### src/rtl/fetch_pkg.sv
// Shared defaults and width helpers for the fetch queue slice.
package fetch_pkg;

  localparam int INSTR_W_DEF = 4;
  localparam int OPER_W_DEF  = 4;
  localparam int DEPTH_DEF   = 4;

  // Pointer width; a depth of 2 still needs one address bit.
  function automatic int ptr_w(input int depth);
    return (depth <= 2) ? 1 : $clog2(depth);
  endfunction

  // Count must hold the value DEPTH itself, hence depth+1.
  function automatic int cnt_w(input int depth);
    return $clog2(depth + 1);
  endfunction

endpackage

### src/rtl/fetch_queue_mem.sv
// DEPTH x W register array: one enabled write port, one asynchronous read port.
module fetch_queue_mem
  import fetch_pkg::*;
#(
  parameter int W     = INSTR_W_DEF + OPER_W_DEF,
  parameter int DEPTH = DEPTH_DEF,
  parameter int AW    = ptr_w(DEPTH)
) (
  input  logic          clk,
  input  logic          rst,
  input  logic          we,
  input  logic [AW-1:0] waddr,
  input  logic [W-1:0]  wdata,
  input  logic [AW-1:0] raddr,
  output logic [W-1:0]  rdata
);

  logic [W-1:0] entry [DEPTH];

  // One enabled flop row per entry, cleared by the async reset.
  for (genvar i = 0; i < DEPTH; i++) begin : g_entry
    logic sel;
    assign sel = we && (waddr == AW'(i));

    always_ff @(posedge clk or posedge rst) begin
      if (rst) begin
        entry[i] <= '0;
      end else if (sel) begin
        entry[i] <= wdata;
      end
    end
  end

  assign rdata = entry[raddr];

endmodule

### src/rtl/fetch_queue.sv
// First-word-fall-through instruction queue between program memory and decoder.
module fetch_queue
  import fetch_pkg::*;
#(
  parameter int INSTR_W = INSTR_W_DEF,
  parameter int OPER_W  = OPER_W_DEF,
  parameter int DEPTH   = DEPTH_DEF
) (
  input  logic                        clk,
  input  logic                        R,
  input  logic                        E,
  input  logic                        flush,
  input  logic                        in_valid,
  input  logic [INSTR_W+OPER_W-1:0]   in_data,
  output logic                        in_ready,
  output logic                        out_valid,
  input  logic                        out_ready,
  output logic [INSTR_W-1:0]          instr,
  output logic [OPER_W-1:0]           operando,
  output logic [cnt_w(DEPTH)-1:0]     count
);

  localparam int W  = INSTR_W + OPER_W;
  localparam int AW = ptr_w(DEPTH);
  localparam int CW = cnt_w(DEPTH);

  logic [AW-1:0] wr_ptr;
  logic [AW-1:0] rd_ptr;
  logic [W-1:0]  head;
  logic          push;
  logic          pop;

  assign in_ready  = E && (count != CW'(DEPTH));
  assign out_valid = E && (count != '0);
  assign push      = in_valid && in_ready;
  assign pop       = out_valid && out_ready;

  // A flushed cycle must not write, so the dropped word never lands in storage.
  fetch_queue_mem #(
    .W     (W),
    .DEPTH (DEPTH),
    .AW    (AW)
  ) u_mem (
    .clk   (clk),
    .rst   (R),
    .we    (push && !flush),
    .waddr (wr_ptr),
    .wdata (in_data),
    .raddr (rd_ptr),
    .rdata (head)
  );

  assign instr    = head[W-1:OPER_W];
  assign operando = head[OPER_W-1:0];

  always_ff @(posedge clk or posedge R) begin
    if (R) begin
      wr_ptr <= '0;
      rd_ptr <= '0;
      count  <= '0;
    end else if (E) begin
      if (flush) begin
        wr_ptr <= '0;
        rd_ptr <= '0;
        count  <= '0;
      end else begin
        if (push) begin
          wr_ptr <= wr_ptr + AW'(1);
        end
        if (pop) begin
          rd_ptr <= rd_ptr + AW'(1);
        end
        if (push && !pop) begin
          count <= count + CW'(1);
        end else if (pop && !push) begin
          count <= count - CW'(1);
        end
      end
    end
  end

endmodule

### config.mk
export PLATFORM = asap7
export DESIGN_NAME = fetch_queue
export DESIGN_NICKNAME = d
export VERILOG_FILES = /design/src/rtl/fetch_pkg.sv /design/src/rtl/fetch_queue_mem.sv /design/src/rtl/fetch_queue.sv
export SDC_FILE = /design/constraint.sdc
export NUM_CORES = 1
export LEC_CHECK = 0
export BUFFER_PORTS_ARGS = -buffer_cell BUFx2_ASAP7_75t_R
export CAP_MARGIN = 10
export CORE_ASPECT_RATIO = 1.75
export CORE_MARGIN = 1
export CORE_UTILIZATION = 45
export CORNER = WC
export CTS_CLUSTER_SIZE = 20
export DETAILED_ROUTE_END_ITERATION = 8
export PLACE_DENSITY = 0.63
export REMOVE_ABC_BUFFERS = 1
export SLEW_MARGIN = 20
export SYNTH_ARGS = -nofsm -noshare
export SYNTH_HDL_FRONTEND = slang
export SYNTH_HIERARCHICAL = 1
export SYNTH_MINIMUM_KEEP_SIZE = 0
export SYNTH_SLANG_ARGS = --single-unit
### constraint.sdc
# times in ps, capacitances in fF
create_clock -name clk -period 525 [get_ports clk]
set_input_delay 26.25 -clock clk [delete_from_list [all_inputs] [get_ports clk]]
set_output_delay 26.25 -clock clk [all_outputs]
set_load 0.5 [all_outputs]
==> results of run 1 <==
## stage by stage
| step | instances | utilization [%] | power, mW |
|---|---|---|---|
| floorplan | 267 | - | 0.2535 |
| global placement | 382 | 52.22 | 0.2912 |
| detailed placement | 382 | 52.22 | 0.2920 |
| CTS | 400 | 54.47 | 0.3393 |
| global route | 400 | 54.47 | 0.3512 |
| finish | 400 | 54.47 | 0.3367 |
## routing by layer
metal	wire [microns]	vias to the layer above	GRT usage (%)
M7	0	-	0
M6	0	0	0
M5	23	0	2.904
M4	34	20	1.914
M3	369	92	17.63
M2	235	1328	14.12
M1	-	921	-
## worst paths after layout
path | from | cells past startpoint | endpoint | slack (ps)
setup reg to reg | count[0] | 8 | count[2] | 32
hold / removal | out_ready | 3 | rd_ptr[0] | 2
setup / recovery | rd_ptr[1] | 6 | instr[3] | 24
hold reg to reg | u_mem/entry[12] | 1 | u_mem/entry[12] | 87
max in group asynchronous | R | 3 | u_mem/entry[25] | 446
min in group asynchronous | R | 4 | rd_ptr[0] | 16
## registers in the layout, indices dropped and copies added, names as in the netlist
| name | flops |
|---|---|
| u_mem/entry | 32 |
| wr_ptr | 2 |
| rd_ptr | 2 |
| count | 3 |
## placed cells by master (no fill, tap or decap), types with 3 or more instances in the layout
master / n
AO21x2: 8
BUFx2: 41
AO21x1: 8
OA211x2: 8
BUFx4: 5
INVx1: 34
AO32x1: 3
TIEHIx1: 39
AND4x1: 9
AOI21x1: 8
INVx2: 4
OR3x1: 10
OA21x2: 39
DFFASRHQNx1: 39
OR4x1: 8
NAND2x1: 28
## final cells by class
class | count | area [sq um] | share of cell area [%]
tie | 39 | 1.706 | 4.227
inverter | 39 | 1.793 | 4.444
tap | 84 | 2.449 | 6.069
clock buffer | 8 | 0.9331 | 2.312
timing repair buffer | 41 | 3.003 | 7.442
sequential | 39 | 14.78 | 36.63
multi-input combinational | 150 | 15.69 | 38.87
## critical path, stage by stage, from the launching register on
cell	delay [ps]
DFFASRHQNx1	115
INVx2	106
BUFx2	69
NAND2x1	14
OA21x2	26
AO21x1	30
BUFx2	29
## power by group through the flow
stage / combinational (mW) / clock (mW) / sequential, mW
after floorplan: 0.121 / 0 / 0.132
after global placement: 0.157 / 0 / 0.134
after detailed placement: 0.157 / 0 / 0.135
after CTS: 0.159 / 0.0476 / 0.133
after global routing: 0.167 / 0.0501 / 0.134
final: 0.158 / 0.0468 / 0.132
## cells by family (layout without fill, tap and decap cells)
| kind of cell | after synthesis | after routing |
|---|---|---|
| compound gates | 79 | 79 |
| simple gates | 69 | 69 |
| buf+inv | 53 | 88 |
| flops | 39 | 39 |
| other cells | 2 | 39 |
| fa+ha+maj | 1 | 1 |
| xor+xnor | 1 | 1 |
## repair_timing
item                      CTS  global route
hold endpoints to repair   28             0
setup buffers               0             0
hold buffers               10             0
==> flow_summary.toml, run 1 <==
[synth]
synth_xor_area_share_pct = 0.4693
ys.flop_type = "DFFASRHQNx1"
ys_ff_latch = 39
synth-seq-area-share_pct = 43.26
synth_comb_area_leader = "compound AO/OA/AOI/OAI gates"
synth_compound_area_share_pct = 24.66
synth_cell_types = 34
syn_avg_cell_area_sq_um = 0.1401
netlist_instances = 244
synthArstFlopShare_pct = 100.0
synth_top_cell_by_area = "DFFASRHQNx1"
netlist.area_leader.share_pct = 43.26
synth_fa_ha_area_share_pct = 0.5973
yosys-top-cells-count = "39 x DFFASRHQNx1, 39 x OA21x2, 36 x INVx1"
yosysWarnings = 33
syn_area_sq_um = 34.18
synthSimpleGateAreaFrac_pct = 20.18
ys_top_cells_by_area = "DFFASRHQNx1 43%, OA21x2 12%, NAND2x1 7.2%, INVx1 4.6%, BUFx6f 3.4%"

[placement]
pre_cts_ws_ps = 37.55
io_buffers = 26
placed_cell_area_sq_um = 38.70
gp_congestion = 0.5565
hpwl_microns = 481.4

[critical_path]
crit_required_ps = 499
cp-start-kind = "flop"
cp.arrival_ps = 475
worstSetupPathType = "flop to primary output"
end_kind = "primary output"
critPathMaxFanout = 31

[die]
die_w_microns = 8.587
die_h_microns = 13.53
start_util_pct = 46.12
dieArea_sq_um = 116.2
io-pin-count = 27
core_area_sq_um = 74.10
num_rows = 42

[finish]
final_nets = 330
fin_area_sq_um = 40.36
n_fill_cell = 430
layout-drive-gt1-share_pct = 37.97
area_growth_pct = 18.09
antenna_cells = 0

[sta]
finalSetupViolCount = 0
grt_setup_unrepaired = "no"
finalMaxSlewViolations = 0
worst_clock_skew_ps = 5.875
min_period_ps = 501.3
period_share_pct = 95.49
tightestPinTransition_ps = 222.2
tns_ps = 0
slew_headroom_pct = 30.55
worst_slack_ps = 23.67
hold_slack_ps = 2.285
fmax_ghz = 1.995
finalHoldViolations = 0

[cts]
root_buffer = "BUFx4"
clk_pin_slew_worst_paths_ps = 36
clock-sinks = 39
numCtsBuffers = 5
clockBufferDepth = 2
clk_latency_ps = 82
h-tree-depth = 2
cts-resized-gates = 0
cts_tree = "built"

[power_and_ir_drop]
seq_power_share_pct = 39.3
swShare_pct = 33.94
clockPowerShare_pct = 13.9
p_sw_mw = 0.1143
power.density_mw_per_mm2 = 8343
p_int_mw = 0.2221
p_leak_nw = 367.8
ir_drop_mv = 2.309
p_comb_share_pct = 46.8

[drt]
drc_errors = 0
num_vias = 2361
wl_microns = 663
first_pass_iters = 3
drt-wirelength-per-cell_microns = 1.658
drt_iter0_markers = 49
antenna_left = 0
viasPerCell = 5.903

[global_route]
grt_remaining_overflow = 0
grt_pass1_wl_microns = 1106
grtUsageTotal_pct = 7.572
grt_pass1_vias = 2318
grt_max_degree = 33

[run_status]
status = "finished clean"

[job]
drv_cap = 0

[min_path]
hp-class = "input port to flop"
(Power assumes the default switching activity.)
==> run 2, diff against run 1 <==
--- a/config.mk
+++ b/config.mk
@@ -18,6 +18,4 @@
 export SLEW_MARGIN = 20
 export SYNTH_ARGS = -nofsm -noshare
 export SYNTH_HDL_FRONTEND = slang
-export SYNTH_HIERARCHICAL = 1
-export SYNTH_MINIMUM_KEEP_SIZE = 0
 export SYNTH_SLANG_ARGS = --single-unit
==> run 2 against run 1 <==
Net effect:
- critical path depth down 2
- first-iteration DRC count grew 41%
- cell area down 1.3%
- sequential power shrank 23%
- largest power group is now sequential cells
- worst hold slack better by 1.4 ps
- critical endpoint is now u_mem.entry[0]
==> flow_summary.toml, run 2 <==
[drt]
num_vias = 2366
antenna_left = 0
first_pass_iters = 3
wl_microns = 658
drt_iter0_markers = 69
viasPerCell = 6.067
drt-wirelength-per-cell_microns = 1.687
drc_errors = 0

[die]
die_w_microns = 8.572
core_area_sq_um = 74.10
io-pin-count = 27
die_h_microns = 13.50
dieArea_sq_um = 115.7
start_util_pct = 45.91
num_rows = 42

[sta]
min_period_ps = 453.2
fmax_ghz = 2.207
slew_headroom_pct = 35.72
period_share_pct = 86.32
grt_setup_unrepaired = "no"
finalMaxSlewViolations = 0
worst_clock_skew_ps = 4.968
tns_ps = 0
finalSetupViolCount = 0
tightestPinTransition_ps = 205.7
finalHoldViolations = 0

[finish]
n_fill_cell = 435
layout.cells.non_filler = 390
reg.largest.list = "u_mem.entry (32), count (3)"
layout-drive-gt1-share_pct = 34.64
largest_reg_flops = 32
mostFrequentLayoutCell = "BUFx2"
antenna_cells = 0
largest_register = "u_mem.entry"
final_nets = 319
area_growth_pct = 17.06
mostFrequentLayoutCells = "43 x BUFx2, 39 x DFFASRHQNx1, 39 x TIEHIx1"

[critical_path]
critPathMaxFanout = 36
r2r-end = "u_mem.entry[0]"
end_kind = "flop"
worstSetupPathType = "flop to flop"
r2r_start = "count[0]"
cpPeakStageDelay_ps = 135
cp-start-kind = "flop"
cp.arrival_ps = 506
ff2ff_setup_slack_ps = 72
cpMostUsedCell = "NAND2x2"
cp_cell_sequence = "NAND2x2 > OA211x2 > NAND2x2 > OA21x2"
ff2ff_path_depth = 4
crit_required_ps = 578
cp_slowest_cell = "DFFASRHQNx1"

[power_and_ir_drop]
swShare_pct = 32.17
p_sw_mw = 0.07234
ir_drop_mv = 1.519
seq_power_share_pct = 45.0
p_int_mw = 0.1522
power.density_mw_per_mm2 = 5648
clockPowerShare_pct = 21.5
p_leak_nw = 381.1
p_comb_share_pct = 33.5

[synth]
synth_cell_types = 28
ys.flop_type = "DFFASRHQNx1"
synth.most_common_cell = "DFFASRHQNx1"
ys_top_cells_by_area = "DFFASRHQNx1 43%, AOI21x1 8.2%, AO21x1 5.9%, OA211x2 4.5%, AND4x2 3.8%"
synthArstFlopShare_pct = 100.0
synth-seq-area-share_pct = 43.46
yosysWarnings = 1
syn_area_sq_um = 34.02
yosys-top-cells-count = "39 x DFFASRHQNx1, 26 x INVx1, 24 x AOI21x1"
ys_ff_latch = 39
netlist_instances = 236
synth_top_cell_by_area = "DFFASRHQNx1"
netlist.area_leader.share_pct = 43.46
syn_avg_cell_area_sq_um = 0.1441

[job]
drv_cap = 0

[min_path]
holdPathStages = 3
hp-class = "input port to flop"
holdPathEnd = "u_mem.entry[5]"
min_from = "in_data[5]"

[cts]
clock-sinks = 39
post-cts-setup-buffers = 0
h-tree-depth = 2
clk_pin_slew_worst_paths_ps = 36
root_buffer = "BUFx4"
clockBufferDepth = 2
ctsHoldBuffers = 10
clk_latency_ps = 81
numCtsBuffers = 5
cts_tree = "built"
cts-resized-gates = 0

[run_status]
status = "finished clean"

[global_route]
grt_max_degree = 37
grt_pass1_vias = 2216
grtUsageTotal_pct = 7.435
grt_pass1_wl_microns = 1079
grt_remaining_overflow = 0

[placement]
gp_congestion = 0.5123
hpwl_microns = 487.3
io_buffers = 26
dpl.cell_count = 371
==> run 2: cell count changes in the layout (fill, tap and decap cells not counted), moves of 11 or more <==
cell and change:
NAND2x1 -15, AND4x2 +11, AOI21x1 +16, OA21x2 -28
AO21x1 +15
==> run 2: how the worst max path moves through the flow <==
| stage | startpoint | endpoint | slack [ps] |
|---|---|---|---|
| after detailed placement | count[0] | u_mem.entry[3] | 83 |
| after global routing | rd_ptr[1] | instr[2] | 50 |
| after CTS | rd_ptr[1] | instr[2] | 74 |
| after global placement | count[0] | u_mem.entry[5] | 89 |
| after floorplan | rd_ptr[1] | rd_ptr[1] | 87 |
| final | count[0] | u_mem.entry[0] | 72 |
==> run 2: power by group through the flow <==
| stage | combinational (mW) | clock [mW] | sequential, mW |
|---|---|---|---|
| 2_1_floorplan | 0.0533 | 0 | 0.103 |
| 3_3_place_gp | 0.0739 | 0 | 0.103 |
| 3_5_place_dp | 0.0745 | 0 | 0.103 |
| 4_1_cts | 0.0757 | 0.0491 | 0.101 |
| 5_1_grt | 0.0801 | 0.0512 | 0.103 |
| 6_report | 0.0753 | 0.0484 | 0.101 |
==> run 2: metal layers <==
| metal | part of all wire (%) | track usage, % | wire [microns] | vias to the layer above |
|---|---|---|---|---|
| M2 | 36 | 14.61 | 237 | 1362 |
| M1 | - | - | - | 913 |
| M4 | 4.3 | 2.018 | 28 | 20 |
| M6 | 0 | 0 | 0 | 0 |
| M3 | 56 | 16.74 | 371 | 71 |
| M5 | 3.0 | 2.610 | 20 | 0 |
| M7 | 0 | 0 | 0 | - |
==> run 2: cell families (layout without fill, tap and decap cells) <==
group,count (synthesis),in the layout,share of synthesized area (%)
compound gates,85,85,26.83
xor+xnor,1,1,0.4715
buf+inv,46,78,10.63
flops,39,39,43.46
other cells,1,39,0.1286
simple gates,64,64,18.47
==> run 2: critical path, delay by kind of cell, from the launching register on <==
kind | cells | cell delay (ps)
AND/OR/NAND/NOR | 2 | 110
AO/OA/AOI/OAI | 2 | 168
flip-flops | 1 | 135
==> run 2: through the flow <==
stage               instance area [sq um]  utilization [%]  worst slack (ps)  power, mW  hold WS, ps
floorplan                           33.26                -             87.36     0.1568        38.91
global placement                    38.05            51.36             89.30     0.1768        69.62
detailed placement                  38.05            51.36             82.70     0.1777        69.38
CTS                                 39.75            53.64             73.64     0.2261        2.691
global route                        39.82            53.74             50.12     0.2339       0.1478
finish                              39.82            53.74             71.82     0.2249        3.677
==> run 2: layout make-up <==
| type | count | area [sq um] | share of cell area [%] |
|---|---|---|---|
| tap | 84 | 2.449 | 6.152 |
| tie | 39 | 1.706 | 4.284 |
| multi-input combinational | 150 | 15.57 | 39.11 |
| timing repair buffer | 43 | 3.135 | 7.873 |
| clock inverter | 1 | 0.07290 | 0.1831 |
| inverter | 27 | 1.210 | 3.039 |
| clock buffer | 7 | 0.8894 | 2.234 |
| sequential | 39 | 14.78 | 37.13 |
